The PDK used here is IHP SG13G2 with a modified .lib file: the timing, capacitance and power values were changed, while the .lef, .gds and wire RC files are unchanged. All results below are for the modified .lib, and differ from what the original PDK gives.

File: config.mk
export PLATFORM = ihp-sg13g2
export DESIGN_NAME = ser_tx_arbiter
export DESIGN_NICKNAME = d
export VERILOG_FILES = /design/src/rtl/ser_tx_arbiter.sv
export SDC_FILE = /design/constraint.sdc
export NUM_CORES = 1
export LEC_CHECK = 0
export BUFFER_PORTS_ARGS = -buffer_cell sg13g2_buf_2
export CORE_MARGIN = 35
export CORE_UTILIZATION = 40
export DETAILED_ROUTE_END_ITERATION = 12
export LIB_FILES = /design/modified/sg13g2_stdcell_typ_1p20V_25C.lib
export PLACE_DENSITY = 0.75
export SLEW_MARGIN = 15
export SYNTH_ARGS = -nofsm -noshare
export SYNTH_HDL_FRONTEND = slang
export SYNTH_SLANG_ARGS = --single-unit
File: constraint.sdc
create_clock -name clk_i -period 1.28 [get_ports clk_i]
set_input_delay 0.32 -clock clk_i [delete_from_list [all_inputs] [get_ports clk_i]]
set_output_delay 0.32 -clock clk_i [all_outputs]
set_load 0.02 [all_outputs]
File: src/rtl/ser_tx_arbiter.sv
// ser_tx_arbiter
//
// Round-robin transmit controller. Several requesters offer parallel words; one
// winner at a time is accepted and its word is shifted out MSB first on a single
// serial line, followed by an idle gap so the downstream deserializer can re-arm.
//
// Ports:
//   clk_i           clock, rising edge
//   srst_i          asynchronous active-high reset
//   enable_i        gates new grants only; a word in flight always completes
//   req_val_i       per-requester word valid
//   req_data_i      requester k word at [k*DESER_W +: DESER_W]
//   req_ready_o     one-hot accept strobe (combinational, IDLE only)
//   ser_data_o      serial data, MSB first
//   ser_data_val_o  serial bit valid
//   grant_id_o      index of the requester whose word is shifting
//   busy_o          high while shifting or in the post-word gap

module ser_tx_arbiter #(
    parameter int unsigned DESER_W    = 16,
    parameter int unsigned N_REQ      = 4,
    parameter int unsigned GAP_CYCLES = 2
) (
    input  logic                       clk_i,
    input  logic                       srst_i,
    input  logic                       enable_i,
    input  logic [N_REQ-1:0]           req_val_i,
    input  logic [N_REQ*DESER_W-1:0]   req_data_i,
    output logic [N_REQ-1:0]           req_ready_o,
    output logic                       ser_data_o,
    output logic                       ser_data_val_o,
    output logic [$clog2(N_REQ)-1:0]   grant_id_o,
    output logic                       busy_o
);

    localparam int unsigned GW  = $clog2(N_REQ);
    localparam int unsigned CW  = $clog2(DESER_W);
    localparam int unsigned GCW = $clog2(GAP_CYCLES + 1);

    localparam logic [CW-1:0]  LastBit = CW'(DESER_W - 1);
    localparam logic [GCW-1:0] LastGap = GCW'(GAP_CYCLES - 1);
    localparam logic [GW-1:0]  LastReq = GW'(N_REQ - 1);

    typedef enum logic [1:0] {
        StIdle,
        StShift,
        StGap
    } state_e;

    state_e             state_q;
    logic [DESER_W-1:0] shift_q;
    logic [CW-1:0]      bit_cnt_q;
    logic [GCW-1:0]     gap_cnt_q;
    logic [GW-1:0]      last_grant_q;

    logic [GW-1:0]      winner;
    logic [GW-1:0]      idx;
    logic               found;
    logic               grant_ok;

    // Round-robin search starting just after the previous winner, wrapping around.
    always_comb begin
        winner = '0;
        found  = 1'b0;
        idx    = '0;
        for (int unsigned i = 1; i <= N_REQ; i++) begin
            idx = GW'((32'(last_grant_q) + i) % N_REQ);
            if (!found && req_val_i[idx]) begin
                winner = idx;
                found  = 1'b1;
            end
        end
    end

    assign grant_ok = (state_q == StIdle) && enable_i && found;

    // Masked by reset so a requester never sees an accept while reset is held.
    assign req_ready_o = (grant_ok && !srst_i) ? (N_REQ'(1) << winner) : '0;

    // Zero fill means the register is already empty once the last bit has left,
    // so the MSB is 0 throughout GAP and IDLE without extra muxing.
    assign ser_data_o = shift_q[DESER_W-1];

    always_ff @(posedge clk_i or posedge srst_i) begin
        if (srst_i) begin
            state_q        <= StIdle;
            shift_q        <= '0;
            bit_cnt_q      <= '0;
            gap_cnt_q      <= '0;
            last_grant_q   <= LastReq;
            grant_id_o     <= '0;
            ser_data_val_o <= 1'b0;
            busy_o         <= 1'b0;
        end else begin
            unique case (state_q)
                StIdle: begin
                    if (grant_ok) begin
                        shift_q        <= req_data_i[winner*DESER_W +: DESER_W];
                        grant_id_o     <= winner;
                        last_grant_q   <= winner;
                        bit_cnt_q      <= '0;
                        ser_data_val_o <= 1'b1;
                        busy_o         <= 1'b1;
                        state_q        <= StShift;
                    end
                end
                StShift: begin
                    shift_q <= {shift_q[DESER_W-2:0], 1'b0};
                    if (bit_cnt_q == LastBit) begin
                        gap_cnt_q      <= '0;
                        ser_data_val_o <= 1'b0;
                        state_q        <= StGap;
                    end else begin
                        bit_cnt_q <= bit_cnt_q + 1'b1;
                    end
                end
                StGap: begin
                    if (gap_cnt_q == LastGap) begin
                        busy_o  <= 1'b0;
                        state_q <= StIdle;
                    end else begin
                        gap_cnt_q <= gap_cnt_q + 1'b1;
                    end
                end
                default: begin
                    state_q <= StIdle;
                end
            endcase
        end
    end

endmodule

File: ihp-sg13g2_excerpts/config.mk
# Some lines of ihp-sg13g2/config.mk
# The design's config.mk overrides what is set with ?=.
export DONT_USE_CELLS += \
sg13g2_lgcp_1 \
sg13g2_sighold \
sg13g2_slgcp_1 \
sg13g2_dfrbp_2
export CORE_MARGIN ?= 17.5
export PLACE_DENSITY ?= 0.65
export MIN_ROUTING_LAYER    ?= Metal2
export MAX_ROUTING_LAYER    ?= Metal5
File: ihp-sg13g2_excerpts/tech.lef
# Some lines of ihp-sg13g2/lef/sg13g2_tech.lef
LAYER Metal1
  TYPE ROUTING ;
  DIRECTION HORIZONTAL ;
  PITCH 0.42 ;
  WIDTH 0.16 ;
END Metal1
LAYER Metal2
  TYPE ROUTING ;
  DIRECTION VERTICAL ;
  PITCH 0.48 ;
  WIDTH 0.20 ;
END Metal2
LAYER Metal3
  TYPE ROUTING ;
  DIRECTION HORIZONTAL ;
  PITCH 0.42 ;
  WIDTH 0.20 ;
END Metal3
LAYER Metal4
  TYPE ROUTING ;
  DIRECTION VERTICAL ;
  PITCH 0.48 ;
  WIDTH 0.20 ;
END Metal4
LAYER Metal5
  TYPE ROUTING ;
  DIRECTION HORIZONTAL ;
  PITCH 0.42 ;
  WIDTH 0.20 ;
END Metal5
# Some lines of ihp-sg13g2/lef/sg13g2_stdcell.lef
SITE CoreSite
  CLASS CORE ;
  SIZE 0.48 BY 3.78 ;
END CoreSite
File: ihp-sg13g2_excerpts/setRC.tcl
# Some lines of ihp-sg13g2/setRC.tcl
# kohm/um and pF/um, for estimates until the routed wires are extracted.
set_layer_rc -layer Metal2 -resistance 2.53519E-03 -capacitance 1.69121E-04
set_layer_rc -layer Metal3 -resistance 1.54329E-03 -capacitance 1.82832E-04
set_layer_rc -layer Metal4 -resistance 6.31424E-04 -capacitance 1.66454E-04
set_layer_rc -layer Metal5 -resistance 6.84051E-04 -capacitance 8.57431E-05
set_wire_rc -signal -resistance 2.07259E-03 -capacitance 1.73072E-04
set_wire_rc -clock -resistance 2.48603E-03 -capacitance 1.44812E-04
File: ihp-sg13g2_excerpts/modified/cells.lib
/* modified .lib (not the original values) */
/* Excerpt of the modified library that the flow read. Cells: for some kinds of gate, the type with
   the most instances after synthesis. Some cells of the worst setup path after layout are included.
   Some of that path's arcs have their delay table, with only the index points near the path's slews
   and loads. The other tables are samples, cut to their first index points. Other cells, attributes
   and tables are omitted. */
/* /design/modified/sg13g2_stdcell_typ_1p20V_25C.lib (modified) */
library (sg13g2_stdcell_typ_1p20V_25C) {
  delay_model : table_lookup;
  capacitive_load_unit (1,pf);
  leakage_power_unit : "1pW";
  time_unit : "1ns";
  voltage_unit : "1V";
  nom_voltage : 1.2;
  power_lut_template (POWER_7x7ds1) {
    variable_1 : input_transition_time;
    variable_2 : total_output_net_capacitance;
  }
  lu_table_template (TIMING_DELAY_7x7ds1) {
    variable_1 : input_net_transition;
    variable_2 : total_output_net_capacitance;
  }
  power_lut_template (passive_POWER_7x1ds1) {
    variable_1 : input_transition_time;
  }
  cell (sg13g2_a21oi_1) {
    area : 9.072;
    cell_leakage_power : 289.627;
    pin (Y) {
      direction : "output";
      function : "!((A1*A2)+B1)";
      timing () {
        related_pin : "A2";
        timing_sense : negative_unate;
        timing_type : combinational;
        cell_fall (TIMING_DELAY_7x7ds1) {
          index_1 ("0.0186, 0.0966, 0.174");
          index_2 ("0.001, 0.0234");
          values ( \
            "0.0393538, 0.124419", \
            "0.0652727, 0.158025", \
            "0.0823103, 0.187131" \
          );
        }
      }
      internal_power () {
        related_pin : "B1";
        rise_power (POWER_7x7ds1) {
          index_1 ("0.0186, 0.0966");
          index_2 ("0.001, 0.0234, 0.039");
          values ( \
            "0.00235911, 0.00282981, 0.00278639", \
            "0.00229658, 0.00256801, 0.00261854" \
          );
        }
      }
    }
    pin (A1) {
      direction : "input";
      capacitance : 0.00241114;
    }
    pin (A2) {
      direction : "input";
      capacitance : 0.00243959;
    }
    pin (B1) {
      direction : "input";
      capacitance : 0.00230263;
    }
  }
  cell (sg13g2_and2_1) {
    area : 9.072;
    cell_leakage_power : 213.296;
    pin (X) {
      direction : "output";
      function : "(A*B)";
      timing () {
        related_pin : "A";
        timing_sense : positive_unate;
        timing_type : combinational;
        cell_fall (TIMING_DELAY_7x7ds1) {
          index_1 ("0.0966, 0.174");
          index_2 ("0.001, 0.0234");
          values ( \
            "0.0566606, 0.0927669", \
            "0.0698374, 0.106953" \
          );
        }
      }
    }
    pin (A) {
      direction : "input";
      capacitance : 0.00221203;
    }
    pin (B) {
      direction : "input";
      capacitance : 0.00220642;
    }
  }
  cell (sg13g2_buf_1) {
    area : 7.2576;
    cell_leakage_power : 206.293;
    pin (X) {
      direction : "output";
      function : "A";
      timing () {
        related_pin : "A";
        timing_sense : positive_unate;
        timing_type : combinational;
        cell_rise (TIMING_DELAY_7x7ds1) {
          index_1 ("0.0186, 0.0966");
          index_2 ("0.001, 0.0234, 0.039");
          values ( \
            "0.0352876, 0.0818736, 0.112813", \
            "0.0589118, 0.105952, 0.136941" \
          );
        }
      }
    }
    pin (A) {
      direction : "input";
      capacitance : 0.00219549;
    }
  }
  cell (sg13g2_dfrbpq_1) {
    area : 48.9888;
    cell_leakage_power : 724.933;
    pin (Q) {
      direction : "output";
      function : "IQ";
      timing () {
        related_pin : "CLK";
        timing_sense : non_unate;
        timing_type : rising_edge;
        cell_rise (TIMING_DELAY_7x7ds1) {
          index_1 ("0.0186, 0.0966");
          index_2 ("0.001, 0.0234, 0.039");
          values ( \
            "0.142244, 0.201616, 0.241034", \
            "0.176434, 0.236329, 0.275852" \
          );
        }
      }
    }
    pin (CLK) {
      direction : "input";
      capacitance : 0.00232653;
      internal_power () {
        rise_power (passive_POWER_7x1ds1) {
          index_1 ("0.0186, 0.0966, 0.174");
          values ( \
            "0.0209889, 0.0202549, 0.0203051" \
          );
        }
      }
    }
    pin (D) {
      direction : "input";
      capacitance : 0.00119248;
    }
    pin (RESET_B) {
      direction : "input";
      capacitance : 0.00427279;
    }
    ff (IQ,IQN) {
      clear : "RESET_B'";
      clocked_on : "CLK";
      next_state : "D";
    }
  }
  cell (sg13g2_inv_1) {
    area : 5.4432;
    cell_leakage_power : 117.186;
    pin (Y) {
      direction : "output";
      function : "!(A)";
      timing () {
        related_pin : "A";
        timing_sense : negative_unate;
        timing_type : combinational;
        cell_rise (TIMING_DELAY_7x7ds1) {
          index_1 ("0.0186, 0.0966");
          index_2 ("0.001, 0.0234, 0.039");
          values ( \
            "0.0178913, 0.0738603, 0.111479", \
            "0.0346551, 0.11082, 0.149938" \
          );
        }
      }
    }
    pin (A) {
      direction : "input";
      capacitance : 0.0025807;
    }
  }
  cell (sg13g2_mux2_1) {
    area : 18.144;
    cell_leakage_power : 724.237;
    pin (X) {
      direction : "output";
      function : "(!S*A0)+(S*A1)";
      timing () {
        related_pin : "A0";
        timing_sense : positive_unate;
        timing_type : combinational;
        cell_rise (TIMING_DELAY_7x7ds1) {
          index_1 ("0.0186, 0.0966, 0.174");
          index_2 ("0.001, 0.0234");
          values ( \
            "0.0730967, 0.138437", \
            "0.105955, 0.171603", \
            "0.128315, 0.194789" \
          );
        }
      }
    }
    pin (A0) {
      direction : "input";
      capacitance : 0.00233566;
    }
    pin (A1) {
      direction : "input";
      capacitance : 0.00242307;
    }
    pin (S) {
      direction : "input";
      capacitance : 0.00424226;
    }
  }
  cell (sg13g2_nand2_1) {
    area : 7.2576;
    cell_leakage_power : 186.052;
    pin (Y) {
      direction : "output";
      function : "!(A*B)";
    }
    pin (A) {
      direction : "input";
      capacitance : 0.00305909;
    }
    pin (B) {
      direction : "input";
      capacitance : 0.00315681;
    }
  }
  cell (sg13g2_nand2b_1) {
    area : 9.072;
    pin (Y) {
      direction : "output";
      function : "!(!A_N*B)";
      timing () {
        related_pin : "B";
        timing_sense : negative_unate;
        timing_type : combinational;
        cell_fall (TIMING_DELAY_7x7ds1) {
          index_1 ("0.0186, 0.0966");
          index_2 ("0.0234, 0.039");
          values ( \
            "0.0795036, 0.117877", \
            "0.10078, 0.139708" \
          );
        }
      }
    }
    pin (A_N) {
      direction : "input";
      capacitance : 0.00237671;
    }
    pin (B) {
      direction : "input";
      capacitance : 0.00320689;
    }
  }
  cell (sg13g2_nor2_1) {
    area : 7.2576;
    cell_leakage_power : 205.65;
    pin (Y) {
      direction : "output";
      function : "!(A+B)";
      timing () {
        related_pin : "A";
        timing_sense : negative_unate;
        timing_type : combinational;
        cell_rise (TIMING_DELAY_7x7ds1) {
          index_1 ("0.0186, 0.0966, 0.174");
          index_2 ("0.001, 0.0234");
          values ( \
            "0.0218129, 0.0899168", \
            "0.0341175, 0.106101", \
            "0.0408034, 0.120222" \
          );
        }
      }
    }
    pin (A) {
      direction : "input";
      capacitance : 0.00234132;
    }
    pin (B) {
      direction : "input";
      capacitance : 0.00224768;
    }
  }
  cell (sg13g2_o21ai_1) {
    area : 9.072;
    cell_leakage_power : 167.165;
    pin (Y) {
      direction : "output";
      function : "!((A1+A2)*B1)";
      timing () {
        related_pin : "A2";
        timing_sense : negative_unate;
        timing_type : combinational;
        cell_rise (TIMING_DELAY_7x7ds1) {
          index_1 ("0.0186, 0.0966, 0.174");
          index_2 ("0.001, 0.0234");
          values ( \
            "0.043278, 0.160109", \
            "0.0650441, 0.186474", \
            "0.0803211, 0.212228" \
          );
        }
      }
      internal_power () {
        related_pin : "B1";
        rise_power (POWER_7x7ds1) {
          index_1 ("0.0186, 0.0966");
          index_2 ("0.001, 0.0234");
          values ( \
            "0.00239933, 0.00312693", \
            "0.00218205, 0.00279254" \
          );
        }
      }
    }
    pin (A1) {
      direction : "input";
      capacitance : 0.00350641;
    }
    pin (A2) {
      direction : "input";
      capacitance : 0.00347422;
    }
    pin (B1) {
      direction : "input";
      capacitance : 0.00333802;
    }
  }
}
# results with the modified .lib
# Use of the excerpt's cells after synthesis
[synth_cell_usage] cell="dfrbpq_1" n=30 area_um2=1469.7
[synth_cell_usage] cell="nand2_1" n=26 area_um2=188.7
[synth_cell_usage] cell="o21ai_1" n=25 area_um2=226.8
[synth_cell_usage] cell="a21oi_1" n=23 area_um2=208.7
[synth_cell_usage] cell="inv_1" n=16 area_um2=87.1
[synth_cell_usage] cell="nand2b_1" n=14 area_um2=127.0
[synth_cell_usage] cell="nor2_1" n=13 area_um2=94.3
[synth_cell_usage] cell="mux2_1" n=11 area_um2=199.6
[synth_cell_usage] cell="buf_1" n=10 area_um2=72.6
[synth_cell_usage] cell="and2_1" n=7 area_um2=63.5
[synth_cell_usage] cell="other types (12)" n=62 area_um2=752.4
[synth_cell_usage] cell="total" n=237 area_um2=3490.3

# Worst setup path after layout, arc by arc
# With extracted wires. A load is pins plus wire; the timer also models wire resistance, so a delay can differ from the table's value at that load.
[layout_path_start] path_kind="input to output" input_arrival_ns=0.3200
[layout_arcs] cell="buf_2" arc="A->X" edges="rise->rise" input_wire_delay_ns=0.0001 in_slew_ns=0.0001 fanout=4 load_cap_pF=0.0134 arc_delay_ns=0.0468 t_out_ns=0.3669
[layout_arcs] cell="buf_1" arc="A->X" edges="rise->rise" input_wire_delay_ns=0.0002 in_slew_ns=0.0262 fanout=6 load_cap_pF=0.0210 arc_delay_ns=0.0792 t_out_ns=0.4462
[layout_arcs] cell="a21oi_1" arc="A2->Y" edges="rise->fall" input_wire_delay_ns=0.0001 in_slew_ns=0.0658 fanout=1 load_cap_pF=0.0043 arc_delay_ns=0.0681 t_out_ns=0.5144
[layout_arcs] cell="o21ai_1" arc="A2->Y" edges="fall->rise" input_wire_delay_ns=0.0000 in_slew_ns=0.0505 fanout=1 load_cap_pF=0.0044 arc_delay_ns=0.0702 t_out_ns=0.5846
[layout_arcs] cell="nand2b_1" arc="B->Y" edges="rise->fall" input_wire_delay_ns=0.0000 in_slew_ns=0.0608 fanout=6 load_cap_pF=0.0319 arc_delay_ns=0.1114 t_out_ns=0.6961
[layout_arcs] cell="and2_1" arc="A->X" edges="fall->fall" input_wire_delay_ns=0.0010 in_slew_ns=0.1143 fanout=1 load_cap_pF=0.0048 arc_delay_ns=0.0658 t_out_ns=0.7630
[layout_arcs] cell="buf_2" arc="A->X" edges="fall->fall" input_wire_delay_ns=0.0000 in_slew_ns=0.0176 fanout=1 load_cap_pF=0.0246 arc_delay_ns=0.0652 t_out_ns=0.8282
[layout_capture] t_arrival_ns=0.8286 required_ns=0.9600 slack_ns=0.1314

# results with the modified .lib
==> run metrics <==
fin crit period 1149 ps; syn nets 308; CP required 960 ps; Ys Warns 1; CP Buf/Inv Count 3; Pwr per Cell Area 1286 mW/mm^2; vias in the first global route 2170; CP Launch Type input pin; routability cong. 0.5833; n_taps 0; htree depth 3; Max Cap Violations 0; CP top delay family buffers and inverters; wire per inst 31.42 um; synthesized area per cell 14.73 sq um; HPWL Detailed 9.114 mm; die area 0.02671 sq mm; CP Capture Type primary output; endpoints failing setup 0; top cell type by total area after synthesis dfrbpq_1; setup TNS 0 ps; CTS Buffer Depth 2; Fmax 870.6 MHz; Buffers on Ports 79; synth cell count leaders dfrbpq_1 (30), nand2_1 (26), o21ai_1 (25); DRT Pass-1 Iters 4; worst setup path category in2out; Worst Hold Class reg2reg; global-route wire length before repair 15.42 mm; Seq cells post-synth 30; Detailed Route Iter0 Violations 97; Die Width 163.4 um; Synth cell types 22; Leak 0.4915 uW; unrepaired setup endpoints after global routing false; Hold Fails Final Rpt 0; Slew @ Worst Pin 161.8 ps; total track usage 5.387%; Die Ht 163.4 um; clock latency on the worst-skew pair 150 ps; Final #Nets 414; most frequent CP cell buf_2; initial antenna violation count 0; Seq/Total Area, Yosys 42.11%; WP depth 7; max-fanout violation count 0; top_reg_cell synth dfrbpq_1; outcome complete, no violations; max incr delay on CP 110 ps; Slew HR 93.55%; Routed Antenna Nets 0; Max Slew Vio Count 0; cells on worst reg2reg path 8; Synth area leaders dfrbpq_1 (42%), a221oi_1 (6.7%), o21ai_1 (6.5%), a21oi_1 (6.0%), mux2_1 (5.7%); Vias per Instance 6.190; dpl ws 131.5 ps; Diodes inserted 0; most common cell in the netlist dfrbpq_1; CTS Hold Buffers Added 0; setup ws final 131.4 ps; Synth Cell Area 0.003491 sq mm; DRC 0; top cell type's share of synthesized area 42.11%; CTS tree built; IO Pins 80; Peak supply drop 6.566 mV; postcts setup bufs 0; CP max FO 6; Clock transition at path regs 20 ps; WP data arrival 830 ps; Area Growth Syn to Fin 27.65%; CP max stage cell nand2b_1; pin count of the biggest net entering global routing 9; Initial Util 43.12%; clk_skew 3.213 ps; share of layout cells above drive strength 1 26.82%; Rows 23; post-CTS sizing 0; Cells on Worst Hold Path 2; gr ovfl total 0; Root Driver buf_4; CTS Buf Count 9; Routed WL 10.78 mm; CP cell instances buf_2, buf_1, a21oi_1, o21ai_1, nand2b_1, and2_1, buf_2; Clock Sinks 30; Tcrit/Tclk final 89.74%; Post-Synthesis Cells 237; Vias 2123; core area 0.008096 sq mm
-- metrics by stage --
| stage | hold slack (ps) | utilization (%) | area [sq um] | power [uW] | instances |
|---|---|---|---|---|---|
| 3_5_place_dp | 235.9 | 53.20 | 4307 | 5246 | 332 |
| 2_1_floorplan | 218.8 | - | 3491 | 4781 | 237 |
| 4_1_cts | 241.8 | 55.04 | 4456 | 5734 | 343 |
| 3_3_place_gp | 229.6 | 53.20 | 4307 | 5205 | 332 |
| 6_report | 239.7 | 55.04 | 4456 | 5731 | 343 |
| 5_1_grt | 253.5 | 55.04 | 4456 | 5949 | 343 |
-- cell families after synthesis --
kind of cell	synth area share, %
AOI/OAI and AO/OA	27.79
buffers and inverters	5.926
DFF	42.11
muxes	5.718
and+or+nand+nor	18.45
-- cell usage in the layout, fill, tap and decap left out --
master    Yosys  final
mux2_1       11     11
and2_1        7      7
nor2b_1       2      2
nand4_1       3      3
buf_2         1     82
buf_1        10     27
and3_1        1      1
nand2_1      26     26
a22oi_1      15     15
a221oi_1     16     16
nand3b_1      2      2
a21oi_1      23     23
a21o_1       11     11
nor2_1       13     13
nand3_1       6      6
inv_1        16     16
nor3_1        3      3
o21ai_1      25     25
dfrbpq_1     30     30
nand2b_1     14     14
buf_4         1     10
-- metal layers --
metal   part of all wire [%]  global-route usage, %  routed length (um)  vias up
Metal5                  0.16                      0                  17        -
Metal3                    48                  9.247                5164       56
Metal2                    50                  12.63                5380      964
Metal4                   2.0                      0                 213        2
Metal1                     -                      -                   -     1101
-- tightest hold or removal path, delay by kind of cell (launching register included) --
family	cells	cell delay, ps
AND/OR/NAND/NOR	2	50
flip-flops	1	160
-- final timing paths --
| kind | start | endpoint | slack [ps] |
|---|---|---|---|
| worst max-delay path | req_val_i[3] | req_ready_o[0] | 130 |
| worst min-delay path | shift_q[2]$_DFFE_PP0P_ | shift_q[2]$_DFFE_PP0P_ | 240 |
| worst max register to register | last_grant_q[1]$_DFFE_PP1P_ | shift_q[15]$_DFFE_PP0P_ | 230 |
| worst min register to register | shift_q[2]$_DFFE_PP0P_ | shift_q[2]$_DFFE_PP0P_ | 240 |
| max in group asynchronous | srst_i | shift_q[6]$_DFFE_PP0P_ | 640 |
| min in group asynchronous | srst_i | shift_q[9]$_DFFE_PP0P_ | 450 |
-- final cells by class --
class	instances	area, sq um
repair buffers	108	936.2
flip-flops and latches	30	1470
clock buffers	11	148.8
multi-input cells	178	1814
inverters	16	87.09
fillers	473	3640
-- registers in the layout, summed over array words and instances, names as in the netlist --
| register | flops |
|---|---|
| busy_o | 1 |
| grant_id_o | 2 |
| bit_cnt_q | 4 |
| ser_data_val_o | 1 |
| shift_q | 16 |
| last_grant_q | 2 |
| state_q | 2 |
| gap_cnt_q | 2 |
-- power breakdown --
| group | switching [uW] | total [uW] | internal, uW |
|---|---|---|---|
| Combinational | 760 | 1620 | 859 |
| Sequential | 166 | 3620 | 3460 |
| Clock | 205 | 489 | 284 |
| Total | 1130 | 5730 | 4600 |
(Power assumes the default switching activity.)
